## config.mk

```make
export PLATFORM = ihp-sg13g2
export DESIGN_NAME = fetch_ctrl
export DESIGN_NICKNAME = d
export VERILOG_FILES = /design/src/rtl/h2bp_pkg.sv /design/src/rtl/fetch_perf_cnt.sv /design/src/rtl/fetch_ctrl.sv
export SDC_FILE = /design/constraint.sdc
export NUM_CORES = 1
export LEC_CHECK = 0
export ABC_CLOCK_PERIOD_IN_PS = 2080
export BUFFER_PORTS_ARGS = -buffer_cell sg13g2_buf_2
export CORE_ASPECT_RATIO = 0.6
export CORE_MARGIN = 20
export CORE_UTILIZATION = 50
export DETAILED_ROUTE_END_ITERATION = 12
export GPL_TIMING_DRIVEN = 0
export PLACE_DENSITY = 0.78
export SYNTH_ARGS = -nofsm -noshare
export SYNTH_HDL_FRONTEND = slang
export SYNTH_SLANG_ARGS = --single-unit
```

## constraint.sdc

```tcl
create_clock -name clk -period 2.08 [get_ports clk]
set_input_delay 0.52 -clock clk [delete_from_list [all_inputs] [get_ports clk]]
set_output_delay 0.52 -clock clk [all_outputs]
set_load 0.02 [all_outputs]
```

## src/rtl/h2bp_pkg.sv

```systemverilog
// Shared types and defaults for the instruction fetch controller.
package h2bp;

    typedef enum logic [1:0] {
        BOOT,
        RUN,
        HALT
    } fetch_state_t;

    localparam logic [31:0] RESET_PC_DEFAULT = 32'd0;

endpackage

```

## src/rtl/fetch_perf_cnt.sv

```systemverilog
// Bank of saturating 32-bit event counters for fetch_ctrl.
// Only built when FETCH_PERF_CNT_EN is defined.
`ifdef FETCH_PERF_CNT_EN
module fetch_perf_cnt #(
    parameter int unsigned N_CNT = 3
) (
    input  logic                    clk_i,
    input  logic                    rst_ni,
    input  logic [N_CNT-1:0]        inc_i,
    output logic [N_CNT-1:0][31:0]  cnt_o
);

    logic [N_CNT-1:0][31:0] cnt_q;

    always_ff @(posedge clk_i or negedge rst_ni) begin
        if (!rst_ni) begin
            cnt_q <= '0;
        end else begin
            for (int unsigned i = 0; i < N_CNT; i++) begin
                if (inc_i[i] && (cnt_q[i] != '1)) begin
                    cnt_q[i] <= cnt_q[i] + 32'd1;
                end
            end
        end
    end

    assign cnt_o = cnt_q;

endmodule
`endif

```

## src/rtl/fetch_ctrl.sv

```systemverilog
// Fetch controller: owns the pc, drives imem flushes, replays under stall, halts/resumes.
// Optional perf counters (perf_fetched/bubbles/redirects) under FETCH_PERF_CNT_EN.
module fetch_ctrl
    import h2bp::*;
#(
    parameter int unsigned          PC_WIDTH = 32,
    parameter logic [PC_WIDTH-1:0]  RESET_PC = PC_WIDTH'(RESET_PC_DEFAULT),
    parameter logic [PC_WIDTH-1:0]  PC_STEP  = PC_WIDTH'(1)
) (
    input  logic                clk,
    input  logic                rst,
    input  logic                stall,
    input  logic                redirect_valid,
    input  logic                redirect_is_jump,
    input  logic [PC_WIDTH-1:0] redirect_target,
    input  logic                halt_req,
    input  logic                resume,
    output logic [PC_WIDTH-1:0] pc,
    output logic                imem_branch,
    output logic                imem_jump,
    output logic                fetch_valid,
    output logic [PC_WIDTH-1:0] fetch_pc,
    output logic                halted
`ifdef FETCH_PERF_CNT_EN
    ,
    output logic [31:0]         perf_fetched,
    output logic [31:0]         perf_bubbles,
    output logic [31:0]         perf_redirects
`endif
);

    fetch_state_t          state_q, state_d;
    logic [PC_WIDTH-1:0]   pc_q, pc_q_d;
    logic [PC_WIDTH-1:0]   fetch_pc_q, fetch_pc_d;
    logic                  fetch_valid_q, fetch_valid_d;
    logic                  replay;

    // Redirect outranks stall, so a stalled fetch is only replayed when no redirect is pending.
    assign replay = (state_q == RUN) && stall && fetch_valid_q && !redirect_valid;

    always_ff @(posedge clk or negedge rst) begin
        if (!rst) begin
            state_q <= BOOT;
        end else begin
            state_q <= state_d;
        end
    end

    always_comb begin
        state_d = state_q;
        unique case (state_q)
            BOOT, RUN: state_d = halt_req ? HALT : RUN;
            HALT:      if (resume && !halt_req) state_d = RUN;
            default:   state_d = BOOT;
        endcase
    end

    always_comb begin
        pc          = pc_q;
        imem_branch = 1'b0;
        imem_jump   = 1'b0;
        unique case (state_q)
            BOOT, RUN: begin
                if (state_q == BOOT) begin
                    pc = RESET_PC;
                end else if (replay) begin
                    pc = fetch_pc_q;
                end
                imem_jump   = redirect_valid && redirect_is_jump;
                imem_branch = redirect_valid && !redirect_is_jump;
            end
            HALT: begin
                imem_jump = 1'b1;
            end
            default: ;
        endcase
    end

    always_comb begin
        pc_q_d        = pc_q;
        fetch_pc_d    = fetch_pc_q;
        fetch_valid_d = fetch_valid_q;
        if (state_q == HALT) begin
            fetch_valid_d = 1'b0;
            if (redirect_valid) begin
                pc_q_d = redirect_target;
            end
        end else begin
            if (redirect_valid) begin
                pc_q_d        = redirect_target;
                fetch_pc_d    = pc;
                fetch_valid_d = 1'b0;
            end else if (!replay) begin
                pc_q_d        = pc + PC_STEP;
                fetch_pc_d    = pc;
                fetch_valid_d = 1'b1;
            end
            if (halt_req) begin
                fetch_valid_d = 1'b0;
            end
        end
    end

    always_ff @(posedge clk or negedge rst) begin
        if (!rst) begin
            pc_q          <= RESET_PC;
            fetch_pc_q    <= RESET_PC;
            fetch_valid_q <= 1'b0;
        end else begin
            pc_q          <= pc_q_d;
            fetch_pc_q    <= fetch_pc_d;
            fetch_valid_q <= fetch_valid_d;
        end
    end

    assign fetch_valid = fetch_valid_q;
    assign fetch_pc    = fetch_pc_q;
    assign halted      = (state_q == HALT);

`ifdef FETCH_PERF_CNT_EN
    logic [2:0]       perf_inc;
    logic [2:0][31:0] perf_cnt;

    assign perf_inc = {redirect_valid,
                       !fetch_valid_q && (state_q != HALT),
                       fetch_valid_q && !stall};

    fetch_perf_cnt #(
        .N_CNT(3)
    ) u_perf (
        .clk_i (clk),
        .rst_ni(rst),
        .inc_i (perf_inc),
        .cnt_o (perf_cnt)
    );

    assign perf_fetched   = perf_cnt[0];
    assign perf_bubbles   = perf_cnt[1];
    assign perf_redirects = perf_cnt[2];
`endif

endmodule
```

# Yosys cells after proc, flatten, opt, wreduce, memory -nomap -nowiden
# Index checks and enable logic that the tools add are counted.
[word_totals]
output_inout_bits = 68
register_bits = 67
input_bits = 39
n_memories = 0
ramBits = 0
romBits = 0
latch_bits = 0
[op_classes]
reduce_logical = 13
n_lt_le_gt_ge = 0
n_shift = 0
n_addsub = 1
n_mux = 18
mul = 0
bitwise = 1
n_eq_ne = 6
n_div = 0
[op_table]
columns = ["cell", "n"]
rows = [
  ["$mux W32", 9],
  ["$add A32 B1 Y32 const B", 1],
  ["$logic_and A1 B1 Y1", 6],
  ["$mux W1", 5],
  ["$mux W2", 2],
  ["$ne A2 B2 Y1 const B", 2],
  ["$ne A4 B4 Y1 const B", 1],
  ["$pmux W2 S2", 1],
  ["$reduce_and A2 Y1", 2],
  ["$logic_not A1 Y1", 3],
  ["$eq A2 B1 Y1 const B", 1],
  ["$eq A2 B2 Y1 const B", 1],
  ["$logic_not A2 Y1", 1],
  ["$ne A2 B1 Y1 const B", 1],
  ["$pmux W1 S2", 1],
  ["$reduce_or A2 Y1", 1],
  ["$not A1 Y1", 1],
]

# Longest topological paths before layout
# Gate-level depths: netlist (run 1).
[logic_depth]
depth_word = 11
mapped_depth = 13

# Worst setup path after synthesis (run 1)
# Ideal clock, no wire load.
[synth_path]
path_type = "input -> output"
startpoint = "input redirect_valid"
endpoint = "output pc[5]"
arrival_time_ps = 1568
n_path_buf = 5
path_stages = 9
path_slack_ps = -8
cell_sequence = "buf_8 > nand3b_1 > buf_4 > nor3_2 > buf_8 > buf_8 > buf_2 > mux2_1 > nor2_1"
[synth_via]
elab_chain_len = 5
[synth_rtl]
columns = ["item", "line", "source"]
rows = [
  ["start, declared", "fetch_ctrl.sv:13", "input logic redirect_valid,"],
  ["$logic_not A1 Y1", "fetch_ctrl.sv:39", "assign replay = (state_q == RUN) && stall && fetch_valid_q && !redirect_valid;"],
  ["$logic_and A1 B1 Y1", "fetch_ctrl.sv:39", ""],
  ["$mux W32", "fetch_ctrl.sv:66", "end else if (replay) begin"],
  ["$mux W32", "fetch_ctrl.sv:64", "if (state_q == BOOT) begin"],
  ["$mux W32", "fetch_ctrl.sv:62", "unique case (state_q)"],
  ["end, declared", "fetch_ctrl.sv:18", "output logic [PC_WIDTH-1:0] pc,"],
]
# Every way passes these cells.

# Final worst setup path (run 1)
[layout_path]
startpoint = "input redirect_valid"
endpoint = "register pc_q[20]"
[layout_via]
elab_chain_len = 9
[layout_rtl]
columns = ["item", "line", "source"]
rows = [
  ["$logic_not A1 Y1", "fetch_ctrl.sv:39", ""],
  ["$logic_and A1 B1 Y1", "fetch_ctrl.sv:39", ""],
  ["$mux W32", "fetch_ctrl.sv:66", ""],
  ["$mux W32", "fetch_ctrl.sv:64", ""],
  ["$mux W32", "fetch_ctrl.sv:62", ""],
  ["$add A32 B1 Y32", "fetch_ctrl.sv:94", "pc_q_d = pc + PC_STEP;"],
  ["$mux W32", "fetch_ctrl.sv:93", "end else if (!replay) begin"],
  ["$mux W32", "fetch_ctrl.sv:89", "if (redirect_valid) begin"],
  ["$mux W32", "fetch_ctrl.sv:83", "if (state_q == HALT) begin"],
  ["end signal, assigned", "fetch_ctrl.sv:110", "pc_q <= pc_q_d;"],
  ["end, declared", "fetch_ctrl.sv:33", "logic [PC_WIDTH-1:0] pc_q, pc_q_d;"],
]
# Parallel ways exist; a longest one is shown, timed or not. The select of a mux whose other input is x is not followed.
# A chain may end at the register's enable or synchronous reset.

==> results of run 1 <==
## placed cells by master, fill, tap and decap left out, drive strengths merged, types with 5 or more instances in the layout
cell type and n:
buf 328, nand2 72, dfrbpq 67, o21ai 58, inv 53, mux2 33
nor2 28, a21oi 24, a22oi 23, nor3 22, nand3 19, nand4 14
nor4 11, a21o 10, and2 9, xnor2 7, nand3b 5, and4 5
nor2b 5, or3 5
## state kept, by name, indices dropped and copies added, names as in the netlist
signal       flops
fetch_valid      1
fetch_pc        32
state_q          2
pc_q            32
## metrics by stage
stage	setup slack [ns]	total power (W)
6_report	-0.1822	0.005323
5_1_grt	-0.2129	0.005457
4_1_cts	-0.1465	0.005103
3_5_place_dp	-0.9535	0.003208
3_3_place_gp	-0.2016	0.003135
2_1_floorplan	0.02575	0.002746
## power breakdown
| part | switching (W) | total [W] | internal (W) |
|---|---|---|---|
| clock | 0.000514 | 0.00168 | 0.00117 |
| combinational | 0.000800 | 0.00145 | 0.000647 |
| sequential | 0.000159 | 0.00219 | 0.00203 |
## metal layers
metal / vias up / global-route usage [%] / share of wire [%] / routed length, um
Metal1: 2459 / - / - / -
Metal2: 2669 / 27.37 / 40 / 12230
Metal3: 623 / 21.72 / 44 / 13460
Metal4: 58 / 0.7612 / 14 / 4113
Metal5: - / 0.08658 / 1.7 / 518
## path summary, 6_finish.rpt
check	to	slack [ns]	cells past startpoint	start
worst max-delay path	pc_q[20]$_DFFE_PN0P_	-0.18	15	redirect_valid
worst min-delay path	fetch_pc[24]$_DFFE_PN0P_	0.31	2	fetch_pc[24]$_DFFE_PN0P_
worst max register to register	pc_q[20]$_DFFE_PN0P_	-0.15	15	state_q[0]$_DFFE_PN0P_
worst min register to register	fetch_pc[24]$_DFFE_PN0P_	0.31	2	fetch_pc[24]$_DFFE_PN0P_
max in group asynchronous	fetch_pc[9]$_DFFE_PN0P_	0.86	4	rst
min in group asynchronous	pc_q[7]$_DFFE_PN0P_	0.60	2	rst
## cells by family (layout without fill, tap and decap cells)
group / count (synthesis) / count (layout) / share of synthesized area, %
and+or+nand+nor: 207 / 207 / 24.55
AOI/OAI and AO/OA: 119 / 119 / 15.30
buffers and inverters: 86 / 381 / 8.869
DFF: 67 / 67 / 41.78
muxes: 33 / 33 / 7.645
xor gates and xnor gates: 10 / 10 / 1.848
## critical path, stage by stage
cell and delay, ns:
sg13g2_buf_16 0.06, sg13g2_nand3b_1 0.11, sg13g2_buf_4 0.10, sg13g2_nor3_2 0.11
sg13g2_buf_8 0.12, sg13g2_buf_1 0.11, sg13g2_mux2_1 0.22, sg13g2_buf_4 0.11
sg13g2_buf_4 0.10, sg13g2_nor3_2 0.17, sg13g2_buf_1 0.14, sg13g2_nand3_1 0.12
sg13g2_buf_4 0.13, sg13g2_nor4_1 0.21, sg13g2_nor4_2 0.12
## layout make-up
type | count | share of cell area, %
clock buffer | 17 | 6.295
timing repair buffer | 268 | 24.71
inverter | 40 | 2.362
sequential | 67 | 27.57
clock inverter | 13 | 0.5944
buffer | 43 | 4.923
multi-input combinational | 369 | 33.55
## repair_timing
action | CTS | global route
pin swaps | 27 | 35
endpoints found under the setup margin | 95 | 82
setup buffers | 65 | 62
resized for setup | 114 | 56
==> flow_metrics.tcl, run 1 <==
set metrics [dict create \
    finalNetCount 845 \
    slew_at_the_pin_with_the_worst_max_slew_slack_ns 0.3679 \
    setup_violations 41 \
    tritoncts "built" \
    core_area_um2 14630 \
    postSynth.topFlopCell "sg13g2_dfrbpq_1" \
    taps 0 \
    rsz0062_at_grt "true" \
    clock_skew_ns 0.005311 \
    seq_area_um2 3282 \
    post-route-drc-count 0 \
    period_minus_slack_ns 2.262 \
    overflow 0 \
    final-hold-violation-count 0 \
    globalRouteTotalUtil_pct 12.32 \
    failed_checks "fanout limit, setup timing" \
    dp.final_hpwl_um 18590 \
    fp.dieH_um 137.1 \
    run_status "finished with violations" \
    ys_seq_elements 67 \
    category_of_the_worst_setup_path_launch_point "input port" \
    worst_setup_path_end_kind "register" \
    start_util_pct 53.70 \
    port_buffers 105 \
    cp_data_required_time_ns 2.25 \
    syn_area_um2 7856 \
    avgViaCountPerCell 7.110 \
    min_path_type "reg2reg" \
    critical_path_arrival_ns 2.43 \
    timing.final.max_slew_violations 0 \
    drv_fanout 1 \
    diodes 0 \
    achievable-frequency_mhz 442.0 \
    syn2layout_area_growth_pct 51.52 \
    syn-instance-count 522 \
    dr.first_iter.drc_count 870 \
    cts.clk_slew.worst_paths_ns 0.03 \
    global_route_wire_length_before_repair_um 38400 \
    power_density_nw_per_um2 447.1 \
    cell_with_the_most_instances_after_synthesis "sg13g2_nand2_1" \
    filler_cell_count 512 \
    cts.hold.buffers_added 0 \
    worst_ir_drop_vdd_mv 4.639 \
    synthTopCellsByCount "sg13g2_nand2_1, sg13g2_dfrbpq_1, sg13g2_o21ai_1" \
    postSynthNetCount 561 \
    row_count 24 \
    deepest_level_of_the_cts_h_tree 4 \
    main_area_contributors_after_synthesis "sg13g2_dfrbpq_1, sg13g2_mux2_1, sg13g2_o21ai_1, sg13g2_nand2_1, sg13g2_a22oi_1" \
    crit_path_max_fanout 8 \
    finalWirelength_um 30320 \
    timing.max_slew.rel_slack_pct 85.33 \
    clockRootBuffer "sg13g2_buf_8" \
    synth_area_per_cell_um2 15.05 \
    totalNegativeSetupSlack_ns -2.466 \
    final_min_period_over_clock_period_pct 108.8 \
    static-leakage-power_nw 304.1 \
    io_pins 107 \
    synth_sequential_area_ratio_pct 41.78 \
    worstSetupPathType "in2reg" \
    yosys.cell_types.count 36 \
    post_dp_cell_area_um2 9117 \
    tritoncts.num_buffers 17 \
    dieWidth_um 201.8 \
    drv.max_cap_violation_count 0 \
    clock_latency_ns 0.30 \
    post-synth-top-area-fraction_pct 41.78 \
    detailroute.via_count 5809 \
    placedCellCount 669 \
    layout-drive-gt1-share_pct 30.72 \
    postLayoutCoreUtil_pct 81.36 \
    worst_slack_ns -0.1822 \
    synth_top_area_cell "sg13g2_dfrbpq_1" \
    grt_start_max_net_pins 17 \
    grt_antenna_before_repair 0 \
    stdcell_area_um2 11900 \
    number_of_global_route_vias_before_repair 5015 \
    gp_congestion 0.5536 \
    drt_pre_antenna_iters 5 \
    design.die.area_um2 27670 \
    ant_nets 0 \
    avgRoutedWirePerCell_um 37.11 \
    finish.cell_count_without_fillers 817 \
    synthesis.yosys.warnings 1 \
    clock_sinks 67 \
    cts_buffer_depth 2 \
    hold-worst-slack_ns 0.3101 \
    multi_input_area_um2 3993 \
]
Note: power is estimated with default switching activity, not from simulation.
==> inputs of run 2 (changes only) <==
--- a/config.mk
+++ b/config.mk
@@ -5,14 +5,14 @@
 export SDC_FILE = /design/constraint.sdc
 export NUM_CORES = 1
 export LEC_CHECK = 0
-export ABC_CLOCK_PERIOD_IN_PS = 2080
+export ABC_CLOCK_PERIOD_IN_PS = 2470
 export BUFFER_PORTS_ARGS = -buffer_cell sg13g2_buf_2
 export CORE_ASPECT_RATIO = 0.6
 export CORE_MARGIN = 20
 export CORE_UTILIZATION = 50
 export DETAILED_ROUTE_END_ITERATION = 12
 export GPL_TIMING_DRIVEN = 0
-export PLACE_DENSITY = 0.78
+export PLACE_DENSITY = 0.75
 export SYNTH_ARGS = -nofsm -noshare
 export SYNTH_HDL_FRONTEND = slang
 export SYNTH_SLANG_ARGS = --single-unit
==> constraint.sdc (replaced) <==
create_clock -name clk -period 2.47 [get_ports clk]
set_input_delay 0.6175 -clock clk [delete_from_list [all_inputs] [get_ports clk]]
set_output_delay 0.6175 -clock clk [all_outputs]
set_load 0.02 [all_outputs]
==> flow_metrics.tcl, run 2 (synthesis results as in run 1) <==
set metrics [dict create \
    run_status "finished with violations" \
    failed_checks "fanout limit" \
    post_dp_cell_area_um2 9106 \
    global_route_wire_length_before_repair_um 35760 \
    cp_data_required_time_ns 1.85 \
    taps 0 \
    postLayoutCoreUtil_pct 71.70 \
    avgViaCountPerCell 6.599 \
    crit_path_max_fanout 8 \
    worstSetupPathType "in2out" \
    setup_violations 0 \
    timing.critical_path.depth 12 \
    clock_skew_ns 0.006672 \
    cp_slowest_cell "sg13g2_and2_2" \
    ant_nets 0 \
    tritoncts.num_buffers 17 \
    row_count 24 \
    dr.first_iter.drc_count 413 \
    finalNetCount 749 \
    min_path_type "reg2reg" \
    rr_worst_depth 13 \
    cts_buffer_depth 2 \
    post-route-drc-count 0 \
    critPathBufInv 8 \
    overflow 0 \
    power.switching_fraction_pct 26.51 \
    tritoncts "built" \
    number_of_global_route_vias_before_repair 4744 \
    finalWirelength_um 24270 \
    achievable-frequency_mhz 413.8 \
    crit_top_cell "sg13g2_buf_4" \
    slew_at_the_pin_with_the_worst_max_slew_slack_ns 0.4459 \
    crit_family "buffers and inverters" \
    metal3_length_um 12150 \
    layout-drive-gt1-share_pct 25.66 \
    drv.max_cap_violation_count 0 \
    power.share.sequential_pct 43.8 \
    crit_start "redirect_valid" \
    r2r_setup_slk_ns 0.15 \
    cts.clk_slew.worst_paths_ns 0.03 \
    drv_fanout 1 \
    internal_power_w 0.003072 \
    dieWidth_um 201.8 \
    worst_setup_path_end_kind "primary output" \
    core_area_um2 14630 \
    comb_power_share_pct 22.5 \
    filler_cell_count 699 \
    hold-worst-slack_ns 0.3042 \
    critical_path_arrival_ns 1.80 \
    globalRouteTotalUtil_pct 11.47 \
    totalNegativeSetupSlack_ns 0 \
    placedCellCount 668 \
    worst_r2r_startpoint "state_q[0]$_DFFE_PN0P_" \
    category_of_the_worst_setup_path_launch_point "input port" \
    worst_ir_drop_vdd_mv 6.034 \
    layout.cells.most_common "sg13g2_buf_2" \
    syn2layout_area_growth_pct 33.53 \
    grt_start_max_net_pins 17 \
    gp_congestion 0.5503 \
    period_minus_slack_ns 2.417 \
    power_density_nw_per_um2 398.5 \
    clock_latency_ns 0.30 \
    highest_count_cells_in_the_layout_ignoring_fill_and_taps "sg13g2_buf_2, sg13g2_buf_1, sg13g2_dfrbpq_1, sg13g2_nand2_1, sg13g2_o21ai_1" \
    deepest_level_of_the_cts_h_tree 4 \
    cts.hold.buffers_added 0 \
    worst_path_largest_cell_delay_ns 0.16 \
    rr_endpoint "pc_q[20]$_DFFE_PN0P_" \
    drt_pre_antenna_iters 5 \
    switching_power_w 0.001108 \
    crit_chain "buf_16, nand3b_1, buf_4, buf_1, buf_4, buf_4, and2_1, o21ai_1, and2_2, buf_2, inv_2, buf_2" \
    final-hold-violation-count 0 \
    finish.cell_count_without_fillers 721 \
    timing.critical_path.to "pc[26]" \
    route.layer.metal2.wl_um 10550 \
    detailroute.via_count 4758 \
    timing.max_slew.rel_slack_pct 82.22 \
    final_min_period_over_clock_period_pct 97.84 \
    io_pins 107 \
    port_buffers 105 \
    stdcell_area_um2 10490 \
    share_clk_of_total_power_pct 33.7 \
    clock_sinks 67 \
    start_util_pct 53.70 \
    grt_antenna_before_repair 0 \
    fp.dieH_um 137.1 \
    diodes 0 \
    metal4_wirelength_um 1437 \
    timing.final.max_slew_violations 0 \
    avgRoutedWirePerCell_um 33.66 \
    dp.final_hpwl_um 18350 \
    static-leakage-power_nw 341.7 \
    clockRootBuffer "sg13g2_buf_8" \
    design.die.area_um2 27670 \
]
-- run 2: cell types whose count changed in the layout (fill, tap and decap cells not counted), sizes merged --
cell,delta
buf,-96
-- run 2: cell type report --
class	instances	area [um^2]	share of cell area, %
repair buffers	171	1716	16.36
inverters	40	230.4	2.196
flip-flops and latches	67	3282	31.29
clock inverters	13	70.76	0.6745
clock buffers	17	749.3	7.143
multi-input cells	369	3923	37.39
plain buffers	44	518.9	4.946
-- run 2: how the worst min path moves through the flow --
stage | startpoint | to | slack [ns] | cells past startpoint
finish | fetch_pc[22]$_DFFE_PN0P_ | fetch_pc[22]$_DFFE_PN0P_ | 0.30 | 2
global route | fetch_pc[22]$_DFFE_PN0P_ | fetch_pc[22]$_DFFE_PN0P_ | 0.32 | 2
CTS | fetch_pc[22]$_DFFE_PN0P_ | fetch_pc[22]$_DFFE_PN0P_ | 0.30 | 2
detailed placement | fetch_pc[21]$_DFFE_PN0P_ | fetch_pc[21]$_DFFE_PN0P_ | 0.29 | 2
global placement | fetch_pc[21]$_DFFE_PN0P_ | fetch_pc[21]$_DFFE_PN0P_ | 0.29 | 2
floorplan | pc_q[12]$_DFFE_PN0P_ | pc_q[12]$_DFFE_PN0P_ | 0.30 | 2
-- run 2: power by group through the flow --
stage	combinational, W	sequential (W)	clock, W
finish	0.000942	0.00183	0.00141
detailed placement	0.000861	0.00184	0
global placement	0.000813	0.00183	0
floorplan	0.000441	0.00187	0
global route	0.00101	0.00185	0.00146
CTS	0.000916	0.00183	0.00141
-- run 2: routing by layer --
metal	vias to the layer above	share of wire, %	track usage [%]
Metal5	-	0.54	0
Metal4	10	5.9	0.3964
Metal3	266	50	20.60
Metal1	2265	-	-
Metal2	2217	43	25.40
-- run 2: metrics by stage --
| stage | power [W] | worst slack, ns |
|---|---|---|
| detailed placement | 0.002698 | -0.7022 |
| global placement | 0.002643 | -0.01976 |
| finish | 0.004181 | 0.05338 |
| global route | 0.004313 | -0.003812 |
| floorplan | 0.002312 | 0.1874 |
| CTS | 0.004157 | 0.006690 |
-- run 2: worst register-to-register path, delay by kind of cell, from the launching register on --
family / cells / stage delay (ns)
simple gates: 5 / 1.11
mux: 1 / 0.17
buf+inv: 7 / 0.73
flops: 1 / 0.19
-- run 2: timing repair --
item,4_1_cts,5_1_grt
gates resized for setup,49,5
pin swaps,1,6
setup buffers,10,15
setup endpoints to repair,70,30
gates cloned,0,0
hold endpoints to repair,0,0
==> inputs of run 3 (changes only) <==
--- a/config.mk
+++ b/config.mk
@@ -10,6 +10,8 @@
 export CORE_ASPECT_RATIO = 0.6
 export CORE_MARGIN = 20
 export CORE_UTILIZATION = 50
+export CTS_BUF_LIST = sg13g2_buf_16
+export CTS_CLUSTER_DIAMETER = 150
 export DETAILED_ROUTE_END_ITERATION = 12
 export GPL_TIMING_DRIVEN = 0
 export PLACE_DENSITY = 0.75
==> flow_metrics.tcl, run 3 (synthesis results as in run 1) <==
set metrics [dict create \
    failed_checks "fanout limit" \
    tritoncts.num_buffers 17 \
    overflow 0 \
    slew_at_the_pin_with_the_worst_max_slew_slack_ns 0.4173 \
    clock_latency_ns 0.21 \
    filler_cell_count 682 \
    static-leakage-power_nw 333.1 \
    fp.dieH_um 137.1 \
    critical_path_arrival_ns 1.80 \
    post-route-drc-count 0 \
    avgViaCountPerCell 6.589 \
    finalNetCount 762 \
    category_of_the_worst_setup_path_launch_point "input port" \
    power.total_w 0.004223 \
    tritoncts "built" \
    metal3_length_um 12140 \
    dieWidth_um 201.8 \
    drv_fanout 1 \
    timing.max_slew.rel_slack_pct 83.36 \
    ant_nets 0 \
    deepest_level_of_the_cts_h_tree 4 \
    globalRouteTotalUtil_pct 11.52 \
    diodes 0 \
    run_status "finished with violations" \
    internal_power_w 0.003114 \
    io_pins 107 \
    crit_path_max_fanout 8 \
    cts_buffer_depth 2 \
    taps 0 \
    clockRootBuffer "sg13g2_buf_16" \
    final-hold-violation-count 0 \
    metal4_wirelength_um 1732 \
    rsz0062_at_grt "true" \
    cts.hold.buffers_added 0 \
    detailroute.via_count 4836 \
    power.switching_fraction_pct 26.26 \
    cts.clk_slew.worst_paths_ns 0.02 \
    syn2layout_area_growth_pct 36.49 \
    drv.max_cap_violation_count 0 \
    gp_congestion 0.5503 \
    clock_skew_ns 0.004380 \
    power_density_nw_per_um2 393.9 \
    worstSetupPathType "in2out" \
    layout-drive-gt1-share_pct 26.16 \
    finalWirelength_um 24470 \
    grt_start_max_net_pins 17 \
    grt_antenna_before_repair 0 \
    port_buffers 105 \
    achievable-frequency_mhz 413.8 \
    drt_pre_antenna_iters 5 \
    comb_power_share_pct 22.8 \
    highest_count_cells_in_the_layout_ignoring_fill_and_taps "sg13g2_buf_2, sg13g2_buf_1, sg13g2_dfrbpq_1, sg13g2_nand2_1, sg13g2_o21ai_1" \
    global_route_wire_length_before_repair_um 35940 \
    worst_setup_path_end_kind "primary output" \
    row_count 24 \
    final_min_period_over_clock_period_pct 97.85 \
    stdcell_area_um2 10720 \
    core_area_um2 14630 \
    period_minus_slack_ns 2.417 \
    worst_ir_drop_vdd_mv 9.150 \
    design.die.area_um2 27670 \
    cp_data_required_time_ns 1.85 \
    timing.final.max_slew_violations 0 \
    start_util_pct 53.70 \
    post_dp_cell_area_um2 9106 \
    clock_sinks 67 \
    switching_power_w 0.001109 \
    hold-worst-slack_ns 0.3026 \
    number_of_global_route_vias_before_repair 4757 \
    dp.final_hpwl_um 18350 \
    dr.first_iter.drc_count 365 \
    min_path_type "reg2reg" \
    share_clk_of_total_power_pct 33.8 \
    setup_violations 0 \
    avgRoutedWirePerCell_um 33.33 \
    power.share.sequential_pct 43.4 \
    route.layer.metal2.wl_um 10410 \
    layout.cells.most_common "sg13g2_buf_2" \
]
==> run 3: path summary, 6_finish.rpt <==
path,startpoint,slack (ns),endpoint,cells past startpoint
min reg2reg,fetch_pc[22]$_DFFE_PN0P_,0.30,fetch_pc[22]$_DFFE_PN0P_,2
max reg2reg,state_q[0]$_DFFE_PN0P_,0.23,pc_q[31]$_DFFE_PN0P_,15
min in group asynchronous,rst,0.79,pc_q[5]$_DFFE_PN0P_,2
max in group asynchronous,rst,1.02,fetch_pc[17]$_DFFE_PN0P_,4
max,redirect_valid,0.05,pc[0],13
min,fetch_pc[22]$_DFFE_PN0P_,0.30,fetch_pc[22]$_DFFE_PN0P_,2
==> run 3: metrics by stage <==
step                      TNS [ns]  util, %  instances  setup WS (ns)
after floorplan                  0        -        522         0.1874
after global placement    -0.02933    60.21        627       -0.01976
after detailed placement    -31.68    62.24        668        -0.7022
after CTS                        0    71.23        708       0.005117
after global routing      -0.07046    73.29        734       -0.02805
final                            0    73.29        734        0.05313
==> run 3: power by group through the flow <==
stage	registers (W)	logic [W]	clock network, W
2_1_floorplan	0.00187	0.000441	0
3_3_place_gp	0.00183	0.000813	0
3_5_place_dp	0.00184	0.000861	0
4_1_cts	0.00183	0.000919	0.00143
5_1_grt	0.00185	0.00103	0.00148
6_report	0.00183	0.000965	0.00143
==> run 3: layer usage <==
layer / global-route usage [%] / part of all wire, % / vias up
Metal3: 20.82 / 50 / 291
Metal4: 0.4282 / 7.1 / 20
Metal1: - / - / 2285
Metal2: 25.31 / 43 / 2240
Metal5: 0 / 0.78 / -
==> run 3: area by class of cell <==
class / count / area (um^2) / share of cell area, %
multi-input cells: 369 / 3937 / 36.72
flip-flops and latches: 67 / 3282 / 30.61
clock inverters: 13 / 70.76 / 0.6599
inverters: 40 / 232.2 / 2.166
repair buffers: 182 / 1856 / 17.31
plain buffers: 46 / 573.4 / 5.347
clock buffers: 17 / 771.1 / 7.191
==> run 3: critical path, cell delays in order <==
cell and delay (ns):
sg13g2_buf_16 0.06, sg13g2_nand3b_1 0.10, sg13g2_buf_4 0.10, sg13g2_nor3_2 0.10, sg13g2_buf_8 0.11, sg13g2_buf_16 0.07
sg13g2_buf_16 0.07, sg13g2_buf_16 0.07, sg13g2_buf_16 0.07, sg13g2_buf_16 0.07, sg13g2_mux2_1 0.17, sg13g2_and2_2 0.12
sg13g2_buf_8 0.09
==> run 3: timing repair <==
action | CTS | global route
setup buffers | 10 | 26
endpoints found under the setup margin | 79 | 45
pin swaps | 2 | 7
resized for setup | 47 | 14
